<file path="src/rtl/demux_i1_x4_pkg.sv">
// demux_i1_x4_pkg
//   Shared definitions for the registered 1-to-4 demultiplexer:
//   default word width, channel encodings, slot state encoding and the
//   channel-to-one-hot load decoder.
package demux_i1_x4_pkg;

   localparam int DEFAULT_DATA_WIDTH = 32;

   localparam logic [1:0] CH0 = 2'b00;
   localparam logic [1:0] CH1 = 2'b01;
   localparam logic [1:0] CH2 = 2'b10;
   localparam logic [1:0] CH3 = 2'b11;

   typedef enum logic {
      EMPTY = 1'b0,
      FULL  = 1'b1
   } slot_state_t;

   // One-hot select of the slot addressed by a channel number.
   function automatic logic [3:0] ch_decode(input logic [1:0] ch);
      logic [3:0] sel;
      sel = 4'b0000;
      case (ch)
         CH0:     sel = 4'b0001;
         CH1:     sel = 4'b0010;
         CH2:     sel = 4'b0100;
         CH3:     sel = 4'b1000;
         default: sel = 4'b0000;
      endcase
      return sel;
   endfunction

endpackage

</file>
<file path="src/rtl/demux_slot.sv">
// demux_slot
//   One-entry output buffer with a two-state EMPTY/FULL FSM.
//   Ports:
//     i_clk, i_rst  clock, synchronous active-high reset
//     i_load        write i_data into the slot this cycle
//     i_drain       consumer takes the slot contents this cycle (ignored when EMPTY)
//     i_data        word to store
//     o_can_load    slot can take a word this cycle (EMPTY, or FULL and draining)
//     o_valid       slot holds a word
//     o_data        stored word; holds its last value after draining
//     o_state       current FSM state (debug / checker visibility)
module demux_slot
   import demux_i1_x4_pkg::*;
#(
   parameter int DATA_WIDTH = DEFAULT_DATA_WIDTH
) (
   input  logic                  i_clk,
   input  logic                  i_rst,
   input  logic                  i_load,
   input  logic                  i_drain,
   input  logic [DATA_WIDTH-1:0] i_data,
   output logic                  o_can_load,
   output logic                  o_valid,
   output logic [DATA_WIDTH-1:0] o_data,
   output slot_state_t           o_state
);

   slot_state_t state;
   slot_state_t state_nxt;

   // State register
   always_ff @(posedge i_clk) begin
      if (i_rst) state <= EMPTY;
      else       state <= state_nxt;
   end

   // Next-state logic: a load always wins over a drain, so a slot that is
   // drained and reloaded in the same cycle stays FULL with no bubble.
   always_comb begin
      state_nxt = state;
      case (state)
         EMPTY:   if (i_load) state_nxt = FULL;
         FULL:    if (i_drain && !i_load) state_nxt = EMPTY;
         default: state_nxt = EMPTY;
      endcase
   end

   // Outputs
   always_comb begin
      o_valid    = (state == FULL);
      o_can_load = (state == EMPTY) || i_drain;
      o_state    = state;
   end

   // Data register is not cleared on drain; consumers qualify with o_valid.
   always_ff @(posedge i_clk) begin
      if (i_rst)       o_data <= '0;
      else if (i_load) o_data <= i_data;
   end

endmodule

</file>
<file path="src/rtl/demux_i1_x4.sv">
// demux_i1_x4
//   Registered 1-to-4 demultiplexer. A producer word is steered by i_control
//   into one of four independent one-entry slots, each drained by its own
//   consumer.
//   Ports:
//     i_clk, i_rst        clock, synchronous active-high reset
//     i_valid, o_ready    producer handshake
//     i_control           destination channel 0..3
//     i_data              producer word
//     o_valid[n], i_ready[n]  consumer n handshake
//     o_data0..o_data3    slot contents
//
//   Handshake: a transfer happens on a rising edge where valid and ready are
//   both 1. The producer holds i_valid/i_control/i_data stable until
//   accepted; o_ready depends only on i_control, slot state and i_ready,
//   never on i_valid or i_data.
module demux_i1_x4
   import demux_i1_x4_pkg::*;
#(
   parameter int DATA_WIDTH = DEFAULT_DATA_WIDTH
) (
   input  logic                  i_clk,
   input  logic                  i_rst,
   input  logic                  i_valid,
   output logic                  o_ready,
   input  logic [1:0]            i_control,
   input  logic [DATA_WIDTH-1:0] i_data,
   output logic [3:0]            o_valid,
   input  logic [3:0]            i_ready,
   output logic [DATA_WIDTH-1:0] o_data0,
   output logic [DATA_WIDTH-1:0] o_data1,
   output logic [DATA_WIDTH-1:0] o_data2,
   output logic [DATA_WIDTH-1:0] o_data3
);

   logic [3:0]            can_load;
   logic [3:0]            slot_valid;
   logic [3:0]            load;
   logic [DATA_WIDTH-1:0] slot_data [4];
   slot_state_t           slot_state [4];
   logic                  accept;

   always_comb begin
      o_ready = can_load[i_control];
      accept  = i_valid && o_ready;
      load    = accept ? ch_decode(i_control) : 4'b0000;
   end

   for (genvar n = 0; n < 4; n++) begin : g_slot
      demux_slot #(.DATA_WIDTH(DATA_WIDTH)) u_slot (
         .i_clk      (i_clk),
         .i_rst      (i_rst),
         .i_load     (load[n]),
         .i_drain    (i_ready[n]),
         .i_data     (i_data),
         .o_can_load (can_load[n]),
         .o_valid    (slot_valid[n]),
         .o_data     (slot_data[n]),
         .o_state    (slot_state[n])
      );
      // o_valid is taken from the exposed FSM state so checkers on either
      // signal see the same thing.
      assign o_valid[n] = (slot_state[n] == FULL) && slot_valid[n];
   end

   assign o_data0 = slot_data[0];
   assign o_data1 = slot_data[1];
   assign o_data2 = slot_data[2];
   assign o_data3 = slot_data[3];

endmodule

</file>
<file path="config.mk">
export PLATFORM = ihp-sg13g2
export DESIGN_NAME = demux_i1_x4
export DESIGN_NICKNAME = d
export VERILOG_FILES = /design/src/rtl/demux_i1_x4_pkg.sv /design/src/rtl/demux_slot.sv /design/src/rtl/demux_i1_x4.sv
export SDC_FILE = /design/constraint.sdc
export NUM_CORES = 1
export LEC_CHECK = 0
export ABC_AREA = 1
export BUFFER_PORTS_ARGS = -buffer_cell sg13g2_buf_2
export CAP_MARGIN = 20
export CORE_UTILIZATION = 40
export CTS_BUF_LIST = sg13g2_buf_4 sg13g2_buf_8
export CTS_CLUSTER_SIZE = 7
export DETAILED_ROUTE_END_ITERATION = 6
export PLACE_DENSITY = 0.7
export RECOVER_POWER = 25
export SYNTH_ARGS = -nofsm -noshare
export SYNTH_HDL_FRONTEND = slang
export SYNTH_SLANG_ARGS = --single-unit
</file>
<file path="constraint.sdc">
create_clock -name i_clk -period 2.3 [get_ports i_clk]
set_input_delay 0 -clock i_clk [delete_from_list [all_inputs] [get_ports i_clk]]
set_output_delay 0 -clock i_clk [all_outputs]
set_load 0.02 [all_outputs]
</file>
==> out/summary.log, run 1 <==
INFO  yosys          synthesis.instances=791
INFO  route          avg_vias_per_cell=5.26
INFO  route          metal3_length=13.9mm
INFO  route          wl_metal2=15.3mm
INFO  sta            hold_viol_final=0
INFO  clock_tree     cts.htree.levels=5
INFO  sta            final_total_negative_setup_slack=0ns
INFO  setup_path     setup.worst_path.start=g_slot[0].u_slot.o_state
INFO  layout         area.growth.synth_to_final=22.5%
INFO  setup_path     timing.critical_path.from_type=flop
INFO  route          route.detailed.wl_per_inst=25.2um
INFO  yosys          netlist_area=14000um2
INFO  layout         fillerInstances=2047
INFO  setup_path     worst_setup_path_end_kind=flop
INFO  setup_path     worst-r2r-cell-count=13
INFO  clock_tree     clock_latency=0.30ns
INFO  setup_path     crit_slowest_cell=sg13g2_buf_1
INFO  flow_run       max_cap_viol_count=0
INFO  clock_tree     tritoncts=done
INFO  power          power_density=368nW/um2
INFO  route          antenna_violating_nets_post_route=0
INFO  setup_path     path_cells=inv_1 -> nor2_2 -> nor2_1 -> nor2_1 -> nand2_2 -> buf_1 -> buf_1 -> buf_1 -> buf_1 -> buf_1 -> nand4_1 -> nand2_1 -> nor2b_2
INFO  yosys          ys_seq_area_frac=0.463
INFO  floorplan      top_level_ports=174
INFO  layout         final_layout_size_suffix_gt1_frac=0.343
INFO  setup_path     cp.arrival=1.86ns
INFO  setup_path     ff2ff_setup_slack=0.62ns
INFO  layout         multi_input_comb_area=5920um2
INFO  clock_tree     post_cts_resized=0
INFO  route          num_vias=6213
INFO  clock_tree     clk_root_buffer_cell=sg13g2_buf_8
INFO  floorplan      design.die.area=49200um2
INFO  power          worst_case_vdd_ir_drop=16.5mV
INFO  placed_design  gp_congestion=0.536
INFO  hold_path      min-delay-path-class=primary input to flop
INFO  global_route   grt.total_usage=0.0808
INFO  yosys          postSynthAreaPerCell=17.7um2
INFO  global_route   number_of_antenna_violations_at_the_first_check_in_global_routing=0
INFO  placed_design  port-buffer-count=173
INFO  sta            timing.fmax=0.597GHz
INFO  global_route   grt_first_pass_wirelength=45.1mm
INFO  yosys          yosysUniqueCellTypes=20
INFO  run_status     failed_checks=max-fanout violations
INFO  setup_path     critical_path.endpoint=g_slot[2].u_slot.o_data[20]
INFO  yosys          ys_ff_latch=132
INFO  floorplan      die_w=222um
INFO  sta            final.setup_skew=0.00602ns
INFO  setup_path     critPathBufInv=6
INFO  sta            rsz0062_at_grt=no
INFO  setup_path     required=2.48ns
INFO  route          totalWireLength=29.8mm
INFO  setup_path     number_of_gates_on_the_worst_path_with_buffers_counted=13
INFO  clock_tree     cts.sink_count=132
INFO  global_route   global_route.overflow_total=0
INFO  route          post-route-drc-count=0
INFO  setup_path     critPathMaxStageDelay=0.20ns
INFO  setup_path     family_with_the_most_delay_on_the_worst_path=buffers and inverters
INFO  floorplan      die_h=222um
INFO  placed_design  dpl.hpwl=23.9mm
INFO  setup_path     timing.critical_path.fanout_max=8
INFO  floorplan      tapcell.inserted=0
INFO  clock_tree     numCtsBuffers=49
INFO  clock_tree     clockBufferDepth=3
INFO  sta            timing.max_slew.rel_slack=0.873
INFO  global_route   grt_pass1_vias=6563
INFO  power          total_leakage_power=1190nW
INFO  run_status     run_status=complete, but fails checks
INFO  layout         final_net_count=1220
INFO  setup_path     reg2reg_from=g_slot[0].u_slot.o_state
INFO  floorplan      std_cell_rows=49
INFO  layout         ff_latch_area=6470um2
INFO  layout         insertedDiodeCount=0
INFO  sta            min_period_over_period=0.729
INFO  setup_path     reg2reg_capture_point=g_slot[2].u_slot.o_data[20]
INFO  yosys          yosysWarnings=1
INFO  route          detail_route.first_pass.iterations=5
INFO  sta            fanout_violations=1
INFO  global_route   pin_count_of_the_biggest_net_entering_global_routing=17
INFO  floorplan      effective_utilization_at_floorplan=0.405
INFO  floorplan      core_region_area=34500um2
INFO  sta            final_period_minus_worst_setup_slack=1.68ns
INFO  sta            final-max-slew-violation-count=0
INFO  route          detail_route.iter0.violations=377
INFO  sta            worstMarginPinSlew=0.318ns
INFO  setup_path     path_common_cell=sg13g2_buf_1
INFO  sta            setup_viol=0
INFO  route          metal4_length=564um
INFO  setup_path     path_class=flop to flop
INFO  clock_tree     clk_pin_slew_worst_paths=0.02ns
INFO  layout         final_core_util=0.496
## cell usage after synthesis (all sizes together)
cell    count  area share
nand2     133       0.070
dfrbpq    132        0.46
nand2b    128        0.13
nand4     128        0.10
nor2b     128        0.11
buf        76       0.093
inv        47       0.019
nor2       10      0.0068
a21oi       4      0.0026
nand3       4      0.0026
tiehi       1     0.00052
## how the worst min path moves through the flow
stage | to | depth (start not counted) | startpoint | slack [ns]
floorplan | g_slot[0].u_slot.o_state | 1 | i_rst | 0.05
global placement | g_slot[3].u_slot.o_state | 2 | i_rst | 0.16
detailed placement | g_slot[3].u_slot.o_state | 2 | i_rst | 0.16
CTS | g_slot[1].u_slot.o_data[11] | 5 | i_data[11] | 0.002
global route | g_slot[0].u_slot.o_data[15] | 5 | i_data[15] | 0.007
finish | g_slot[1].u_slot.o_data[11] | 5 | i_data[11] | 0.03
## tightest hold or removal path, stage by stage
cell,delay (ns)
sg13g2_buf_2,0.05
sg13g2_inv_1,0.05
sg13g2_nand4_1,0.05
sg13g2_nand2_1,0.07
sg13g2_nor2b_2,0.04
## registers in the layout, indices dropped and copies added, names as in the netlist
register	count
g_slot.u_slot.o_data	128
g_slot.u_slot.o_state	4
## placed cells by master (no fill, tap or decap)
| master | Yosys | layout |
|---|---|---|
| sg13g2_dlygate4sd3_1 | 0 | 7 |
| sg13g2_inv_4 | 2 | 2 |
| sg13g2_nand2b_1 | 12 | 12 |
| sg13g2_buf_1 | 41 | 164 |
| sg13g2_buf_8 | 17 | 49 |
| sg13g2_nand3_1 | 4 | 4 |
| sg13g2_nor2b_2 | 116 | 116 |
| sg13g2_tiehi | 1 | 132 |
| sg13g2_dfrbpq_1 | 132 | 132 |
| sg13g2_nand2_2 | 5 | 5 |
| sg13g2_nor2_1 | 4 | 4 |
| sg13g2_nand2b_2 | 116 | 116 |
| sg13g2_nand2_1 | 128 | 128 |
| sg13g2_buf_2 | 5 | 110 |
| sg13g2_buf_4 | 1 | 1 |
| sg13g2_a21oi_1 | 4 | 4 |
| sg13g2_nor2_2 | 6 | 6 |
| sg13g2_nor2b_1 | 12 | 12 |
| sg13g2_inv_1 | 45 | 49 |
| sg13g2_nand4_1 | 128 | 128 |
## area by class of cell
type	count	share of cell area
clock inverters	4	0.00127
flip-flops and latches	132	0.378
clock buffers	49	0.0676
tie cells	132	0.0560
inverters	47	0.0156
repair buffers	282	0.135
multi-input cells	535	0.346
## routing by layer
metal / share of wire / GRT usage / up-vias
Metal1: - / - / 3326
Metal2: 0.51 / 0.192 / 2780
Metal3: 0.47 / 0.136 / 107
Metal4: 0.019 / 0 / 0
Metal5: 0 / 0 / -
## per-stage QoR
step | hold WS (ns) | power (mW) | area (um2) | setup WS (ns) | std cells
floorplan | 0.0527 | 3.84 | 14900 | 1.34 | 922
global placement | 0.156 | 3.97 | 15900 | 0.709 | 1121
detailed placement | 0.163 | 3.98 | 15900 | 0.632 | 1121
CTS | 0.00202 | 6.32 | 17200 | 0.617 | 1181
global route | 0.00673 | 6.49 | 17100 | 0.378 | 1181
finish | 0.0282 | 6.29 | 17100 | 0.624 | 1181
## report_power, final
group          internal (mW)  switching, mW
clock network           1.56          0.777
logic                  0.312          0.363
registers               3.24         0.0342
## logic make-up (layout without fill, tap and decap cells)
logic type             after synthesis  in the layout  share of synthesized area
and+or+nand+nor                    531            531                      0.421
other                                1            132                   0.000520
DFF                                132            132                      0.463
buffers and inverters              123            382                      0.112
AOI/OAI and AO/OA                    4              4                    0.00260
## what timing repair did
| action | CTS | global route |
|---|---|---|
| setup endpoints to repair | 0 | 0 |
| hold buffers | 7 | 0 |
| endpoints found under the hold margin | 6 | 0 |
| setup buffers | 0 | 0 |
(Power assumes the default switching activity.)
==> run 2, diff against run 1 <==
--- a/config.mk
+++ b/config.mk
@@ -12,7 +12,7 @@
 export CTS_BUF_LIST = sg13g2_buf_4 sg13g2_buf_8
 export CTS_CLUSTER_SIZE = 7
 export DETAILED_ROUTE_END_ITERATION = 6
-export PLACE_DENSITY = 0.7
+export PLACE_DENSITY = 0.72
 export RECOVER_POWER = 25
 export SYNTH_ARGS = -nofsm -noshare
 export SYNTH_HDL_FRONTEND = slang
==> constraint.sdc (replaced) <==
create_clock -name i_clk -period 1.3 [get_ports i_clk]
set_input_delay 0 -clock i_clk [delete_from_list [all_inputs] [get_ports i_clk]]
set_output_delay 0 -clock i_clk [all_outputs]
set_load 0.02 [all_outputs]
==> out/summary.log, run 2 (synthesis gave the netlist of run 1 again) <==
INFO  run_status     run_status=complete, but fails checks
INFO  run_status     failed_checks=max-fanout violations
INFO  setup_path     crit_slowest_cell=sg13g2_dfrbpq_2
INFO  layout         final_layout_size_suffix_gt1_frac=0.380 [+0.0376]
INFO  route          post-route-drc-count=0 [unchanged]
INFO  route          metal4_length=877um [+55%]
INFO  setup_path     critPathMaxStageDelay=0.18ns [-0.02 ns]
INFO  placed_design  minimum_setup_slack_after_placement=0.0463ns [-0.585 ns]
INFO  clock_tree     tritoncts=done
INFO  setup_path     path_cells=inv_2 -> nor2_2 -> nor2_2 -> nor2_2 -> nand2_2 -> buf_8 -> nand3_1 -> buf_2 -> buf_4 -> nand2b_2 -> nor2b_2
INFO  route          detail_route.first_pass.iterations=5 [unchanged]
INFO  clock_tree     cts.htree.levels=5 [unchanged]
INFO  clock_tree     cts.sink_count=132 [unchanged]
INFO  placed_design  dp_cells=1139 [+1.6%]
INFO  setup_path     timing.critical_path.from_type=flop
INFO  sta            final_total_negative_setup_slack=0ns [unchanged]
INFO  clock_tree     clockBufferDepth=3 [unchanged]
INFO  layout         final_net_count=1248 [+2.3%]
INFO  global_route   global_route.overflow_total=0 [unchanged]
INFO  placed_design  dpl.hpwl=23.7mm [-0.78%]
INFO  global_route   grt_pass1_vias=6457 [-1.6%]
INFO  sta            timing.fmax=0.808GHz [+35%]
INFO  global_route   number_of_antenna_violations_at_the_first_check_in_global_routing=0 [unchanged]
INFO  layout         max_ffs_per_register=128 [unchanged]
INFO  clock_tree     numCtsBuffers=49 [unchanged]
INFO  power          worst_case_vdd_ir_drop=15.2mV [-7.8%]
INFO  floorplan      effective_utilization_at_floorplan=0.405 [unchanged]
INFO  floorplan      design.die.area=49200um2 [unchanged]
INFO  global_route   grt_first_pass_wirelength=45.2mm [+0.18%]
INFO  layout         final_cell_mix=139 x sg13g2_buf_1, 132 x sg13g2_tiehi, 130 x sg13g2_dfrbpq_1
INFO  layout         final-instance-count-excl-fill=1209 [+2.4%]
INFO  route          num_vias=6334 [+1.9%]
INFO  route          avg_vias_per_cell=5.24 [-0.41%]
INFO  global_route   grt.total_usage=0.0813 [+0.000575]
INFO  sta            final_period_minus_worst_setup_slack=1.24ns [-0.438 ns]
INFO  flow_run       max_cap_viol_count=0 [unchanged]
INFO  placed_design  gp_congestion=0.528 [-1.4%]
INFO  layout         layout_commonest_cell=sg13g2_buf_1
INFO  power          power_density=630nW/um2 [+71%]
INFO  layout         design_area=17800um2 [+4.1%]
INFO  route          metal3_length=13.7mm [-1.9%]
INFO  sta            min_period_over_period=0.952 [+0.224]
INFO  floorplan      std_cell_rows=49 [unchanged]
INFO  sta            finalWorstSetupSlack=0.0621ns [-0.562 ns]
INFO  layout         fillerInstances=2032 [-0.73%]
INFO  clock_tree     clk_root_buffer_cell=sg13g2_buf_8
INFO  sta            final.setup_skew=0.0122ns [+0.00620 ns]
INFO  route          detail_route.iter0.violations=446 [+18%]
INFO  setup_path     path_class=flop to flop
INFO  power          fin_total_pwr=11.2mW [+78%]
INFO  sta            setup_viol=0 [unchanged]
INFO  placed_design  postPlaceCellArea=16200um2 [+1.9%]
INFO  floorplan      core_region_area=34500um2 [unchanged]
INFO  clock_tree     clk_pin_slew_worst_paths=0.02ns [about the same]
INFO  sta            worstMarginPinSlew=0.284ns [-0.0340 ns]
INFO  route          route.detailed.wl_per_inst=25.0um [-0.69%]
INFO  layout         area.growth.synth_to_final=27.5%
INFO  route          totalWireLength=30.3mm [+1.7%]
INFO  hold_path      min-delay-path-class=primary input to flop
INFO  floorplan      die_w=222um [unchanged]
INFO  setup_path     required=1.49ns [-0.99 ns]
INFO  sta            timing.max_slew.rel_slack=0.887 [+0.0136]
INFO  route          antenna_violating_nets_post_route=0 [unchanged]
INFO  layout         insertedDiodeCount=0 [unchanged]
INFO  floorplan      top_level_ports=174 [unchanged]
INFO  setup_path     timing.critical_path.fanout_max=8 [unchanged]
INFO  global_route   pin_count_of_the_biggest_net_entering_global_routing=17 [unchanged]
INFO  sta            final-max-slew-violation-count=0 [unchanged]
INFO  placed_design  port-buffer-count=173 [unchanged]
INFO  route          wl_metal2=15.7mm [+2.7%]
INFO  power          total_leakage_power=1160nW [-2.6%]
INFO  setup_path     worst_setup_path_end_kind=flop
INFO  setup_path     path_common_cell=sg13g2_nor2_2
INFO  layout         max_flop_register=g_slot.u_slot.o_data
INFO  sta            hold_viol_final=0 [unchanged]
INFO  floorplan      die_h=222um [unchanged]
INFO  clock_tree     clock_latency=0.31ns [about the same]
INFO  setup_path     cp.arrival=1.43ns [-0.43 ns]
INFO  floorplan      tapcell.inserted=0 [unchanged]
INFO  sta            fanout_violations=1 [unchanged]
==> run 2: cell count changes in the layout (fill, tap and decap cells not counted) <==
cell and delta:
sg13g2_dfrbpq_1 -2, sg13g2_nor2_1 -3, sg13g2_dfrbpq_2 +2, sg13g2_buf_8 +19, sg13g2_buf_1 -25, sg13g2_buf_2 +15, sg13g2_inv_1 -1, sg13g2_buf_4 +15
sg13g2_nor2_2 +3, sg13g2_inv_2 +1, sg13g2_dlygate4sd3_1 +4
==> run 2: cell type report <==
class / instances / area [um2] / share of cell area
repair buffers: 310 / 3000 / 0.169
clock buffers: 49 / 1160 / 0.0649
multi-input cells: 535 / 5930 / 0.333
clock inverters: 4 / 21.8 / 0.00122
inverters: 47 / 269 / 0.0151
tie cells: 132 / 958 / 0.0538
flip-flops and latches: 132 / 6470 / 0.363
==> run 2: worst max-delay path: cells and delay by family, from the launching register on <==
kind / cells / cell delay [ns]
AND/OR/NAND/NOR: 7 / 0.49
flip-flops: 1 / 0.18
buffers and inverters: 4 / 0.45
==> run 2: power breakdown <==
group | switching (mW) | internal (mW) | total (mW)
sequential | 0.0610 | 5.74 | 5.80
combinational | 0.665 | 0.647 | 1.31
clock | 1.35 | 2.76 | 4.11
==> run 2: metrics by stage <==
stage                     hold WS (ns)   util
after floorplan                 0.0527      -
after global placement           0.163  0.471
after detailed placement         0.168  0.471
after CTS                      0.00391  0.508
after global routing           0.00305  0.516
final                           0.0248  0.516
==> run 2: final timing paths <==
check / from / endpoint / slack [ns] / cells past startpoint
hold / removal: i_data[1] / g_slot[2].u_slot.o_data[1] / 0.02 / 5
setup reg to reg: g_slot[1].u_slot.o_state / g_slot[2].u_slot.o_data[3] / 0.06 / 11
hold reg to reg: g_slot[3].u_slot.o_data[1] / g_slot[3].u_slot.o_data[1] / 0.35 / 2
setup / recovery: g_slot[1].u_slot.o_state / g_slot[2].u_slot.o_data[3] / 0.06 / 11
==> run 2: timing repair <==
item,in CTS,in global routing
resized for setup,1,44
pin swaps,1,5
hold buffers,5,6
endpoints found under the setup margin,1,92
setup buffers,1,5
hold endpoints to repair,4,7
==> run 2: routing by layer <==
metal | vias up | part of all wire | track usage
Metal3 | 163 | 0.45 | 0.133
Metal1 | 3382 | - | -
Metal4 | 4 | 0.029 | 0.000448
Metal5 | - | 0.00086 | 0
Metal2 | 2785 | 0.52 | 0.199
==> run 3, diff against run 2 <==
--- a/config.mk
+++ b/config.mk
@@ -12,7 +12,8 @@
 export CTS_BUF_LIST = sg13g2_buf_4 sg13g2_buf_8
 export CTS_CLUSTER_SIZE = 7
 export DETAILED_ROUTE_END_ITERATION = 6
-export PLACE_DENSITY = 0.72
+export MAX_ROUTING_LAYER = Metal4
+export PLACE_DENSITY = 0.7
 export RECOVER_POWER = 25
 export SYNTH_ARGS = -nofsm -noshare
 export SYNTH_HDL_FRONTEND = slang
==> constraint.sdc (replaced) <==
create_clock -name i_clk -period 1.4 [get_ports i_clk]
set_input_delay 0 -clock i_clk [delete_from_list [all_inputs] [get_ports i_clk]]
set_output_delay 0 -clock i_clk [all_outputs]
set_load 0.02 [all_outputs]
==> out/summary.log, run 3 (synthesis gave the netlist of run 1 again) <==
INFO  run_status     run_status=complete, but fails checks
INFO  floorplan      design.die.area=49200um2 [unchanged]
INFO  layout         insertedDiodeCount=0 [unchanged]
INFO  power          worst_case_vdd_ir_drop=7.63mV [-50%]
INFO  flow_run       max_cap_viol_count=0 [unchanged]
INFO  setup_path     reg2reg_from=g_slot[2].u_slot.o_state
INFO  route          totalWireLength=30.5mm [+0.89%]
INFO  setup_path     setup.worst_path.start=g_slot[2].u_slot.o_state
INFO  floorplan      core_region_area=34500um2 [unchanged]
INFO  sta            final_period_minus_worst_setup_slack=1.28ns [+0.0417 ns]
INFO  layout         final_core_util=0.507 [-0.00894]
INFO  sta            rsz0062_at_grt=yes
INFO  layout         max_flop_register=g_slot.u_slot.o_data
INFO  setup_path     worst-r2r-cell-count=11 [unchanged]
INFO  placed_design  postPlaceCellArea=16300um2 [about the same]
INFO  placed_design  gp_congestion=0.669 [+27%]
INFO  setup_path     ff2ff_setup_slack=0.12ns [+0.06 ns]
INFO  floorplan      die_h=222um [unchanged]
INFO  layout         area.growth.synth_to_final=25.3%
INFO  layout         layout_commonest_cell=sg13g2_buf_1
INFO  hold_path      min-delay-path-class=primary input to flop
INFO  setup_path     worst_setup_path_end_kind=flop
INFO  setup_path     timing.critical_path.fanout_max=8 [unchanged]
INFO  sta            setup_viol=0 [unchanged]
INFO  route          detail_route.first_pass.iterations=5 [unchanged]
INFO  sta            finalWorstSetupSlack=0.120ns [+0.0583 ns]
INFO  route          num_vias=6339 [+0.079%]
INFO  floorplan      std_cell_rows=49 [unchanged]
INFO  setup_path     cp.arrival=1.45ns [+0.02 ns]
INFO  sta            hold_viol_final=0 [unchanged]
INFO  route          detail_route.iter0.violations=463 [+3.8%]
INFO  sta            final.setup_skew=0.00661ns [-0.00560 ns]
INFO  setup_path     path_class=flop to flop
INFO  global_route   grt_first_pass_wirelength=46.0mm [+1.8%]
INFO  route          avg_vias_per_cell=5.26 [+0.33%]
INFO  floorplan      tapcell.inserted=0 [unchanged]
INFO  power          power_density=594nW/um2 [-5.8%]
INFO  layout         design_area=17500um2 [-1.7%]
INFO  power          power_frac_seq=0.518 [about the same]
INFO  route          route.detailed.wl_per_inst=25.3um [+1.1%]
INFO  global_route   global_route.overflow_total=0 [unchanged]
INFO  placed_design  dp_cells=1142 [+0.26%]
INFO  clock_tree     cts.htree.levels=5 [unchanged]
INFO  route          post-route-drc-count=0 [unchanged]
INFO  power          switching_share=0.187 [+0.00247]
INFO  power          total_leakage_power=1160nW [+0.32%]
INFO  sta            final-max-slew-violation-count=0 [unchanged]
INFO  clock_tree     numCtsBuffers=49 [unchanged]
INFO  sta            fanout_violations=1 [unchanged]
INFO  clock_tree     tritoncts=done
INFO  clock_tree     cts_setup_buffers=0 [-1]
INFO  route          antenna_violating_nets_post_route=0 [unchanged]
INFO  layout         final_layout_size_suffix_gt1_frac=0.357 [-0.0239]
INFO  power          share_comb_of_total_power=0.112 [-0.005]
INFO  power          power_switching=1.94mW [-6.2%]
INFO  setup_path     required=1.57ns [+0.08 ns]
INFO  clock_tree     clockBufferDepth=3 [unchanged]
INFO  layout         final-instance-count-excl-fill=1206 [-0.25%]
INFO  clock_tree     cts.sink_count=132 [unchanged]
INFO  setup_path     critical_path.endpoint=g_slot[0].u_slot.o_data[12]
INFO  global_route   grt_pass1_vias=6645 [+2.9%]
INFO  placed_design  minimum_setup_slack_after_placement=0.119ns [+0.0730 ns]
INFO  setup_path     reg2reg_capture_point=g_slot[0].u_slot.o_data[12]
INFO  layout         final_cell_mix=160 x sg13g2_buf_1, 132 x sg13g2_dfrbpq_1, 132 x sg13g2_tiehi
INFO  placed_design  port-buffer-count=173 [unchanged]
INFO  floorplan      effective_utilization_at_floorplan=0.405 [unchanged]
INFO  global_route   number_of_antenna_violations_at_the_first_check_in_global_routing=0 [unchanged]
INFO  clock_tree     clk_root_buffer_cell=sg13g2_buf_8
INFO  floorplan      die_w=222um [unchanged]
INFO  sta            timing.max_slew.rel_slack=0.900 [+0.0128]
INFO  placed_design  dpl.hpwl=24.2mm [+1.8%]
INFO  sta            min_period_over_period=0.914 [-0.0382]
INFO  sta            timing.fmax=0.781GHz [-3.3%]
INFO  layout         max_ffs_per_register=128 [unchanged]
INFO  clock_tree     clk_pin_slew_worst_paths=0.02ns [about the same]
INFO  setup_path     timing.critical_path.from_type=flop
INFO  power          part_of_the_power_in_the_clock_network=0.370 [+0.004]
INFO  global_route   grt.total_usage=0.114 [+0.0331]
INFO  layout         final_net_count=1245 [-0.24%]
INFO  global_route   pin_count_of_the_biggest_net_entering_global_routing=17 [unchanged]
INFO  sta            worstMarginPinSlew=0.252ns [-0.0322 ns]
INFO  clock_tree     clock_latency=0.31ns [about the same]
INFO  floorplan      top_level_ports=174 [unchanged]
INFO  power          p_int=8.44mW [-7.7%]
INFO  run_status     failed_checks=max-fanout violations
==> run 3: changes by cell type in the layout (fill, tap and decap cells not counted), sizes merged <==
| cell | previous run | this run |
|---|---|---|
| buf | 348 | 345 |
==> run 3: layout make-up <==
cell class / instances / area, um2
clock buffers: 49 / 1160
flip-flops and latches: 132 / 6470
inverters: 47 / 267
repair buffers: 307 / 2710
fillers: 2068 / 17000
tie cells: 132 / 958
clock inverters: 4 / 21.8
multi-input cells: 535 / 5920
==> run 3: worst max-delay path, cell delays in order, from the launching register on <==
cell,delay [ns]
sg13g2_dfrbpq_1,0.18
sg13g2_inv_1,0.04
sg13g2_nor2_2,0.06
sg13g2_nor2_2,0.03
sg13g2_nor2_1,0.08
sg13g2_nand2_2,0.11
sg13g2_buf_2,0.15
sg13g2_buf_1,0.14
sg13g2_buf_2,0.13
sg13g2_nand4_1,0.06
sg13g2_nand2_1,0.08
sg13g2_nor2b_2,0.07
==> run 3: through the flow <==
step	hold WS (ns)	TNS, ns	power, mW
2_1_floorplan	0.0527	0	6.30
5_1_grt	0.0125	-0.00935	10.7
3_5_place_dp	0.163	0	6.58
4_1_cts	0.0111	0	10.5
6_report	0.0318	0	10.4
3_3_place_gp	0.160	0	6.56
==> run 3: worst min-delay path by stage <==
stage,start,end,slack (ns),cells past startpoint
floorplan,i_rst,g_slot[0].u_slot.o_state,0.05,1
global placement,i_rst,g_slot[2].u_slot.o_state,0.16,2
detailed placement,i_rst,g_slot[0].u_slot.o_state,0.16,2
CTS,i_data[15],g_slot[1].u_slot.o_data[15],0.01,5
global route,i_data[15],g_slot[1].u_slot.o_data[15],0.01,5
finish,i_data[1],g_slot[2].u_slot.o_data[1],0.03,5
==> run 3: metal layers <==
layer,track usage,routed length [um],up-vias,part of all wire
Metal3,0.139,14100,133,0.46
Metal2,0.198,15600,2838,0.51
Metal1,-,-,3368,-
Metal5,-,0,-,0
Metal4,0,851,0,0.028
==> run 3: repair_timing <==
item                                   4_1_cts  5_1_grt
endpoints found under the hold margin       11        0
resized for setup                            0        3
setup endpoints to repair                    0        3
hold buffers                                11        0
==> run 3: power by group through the flow <==
stage          logic [mW]  clock network, mW  registers, mW
2_1_floorplan       0.803                  0           5.50
3_3_place_gp         1.14                  0           5.43
3_5_place_dp         1.15                  0           5.43
4_1_cts              1.18               3.89           5.39
5_1_grt              1.26               4.09           5.40
6_report             1.16               3.84           5.39
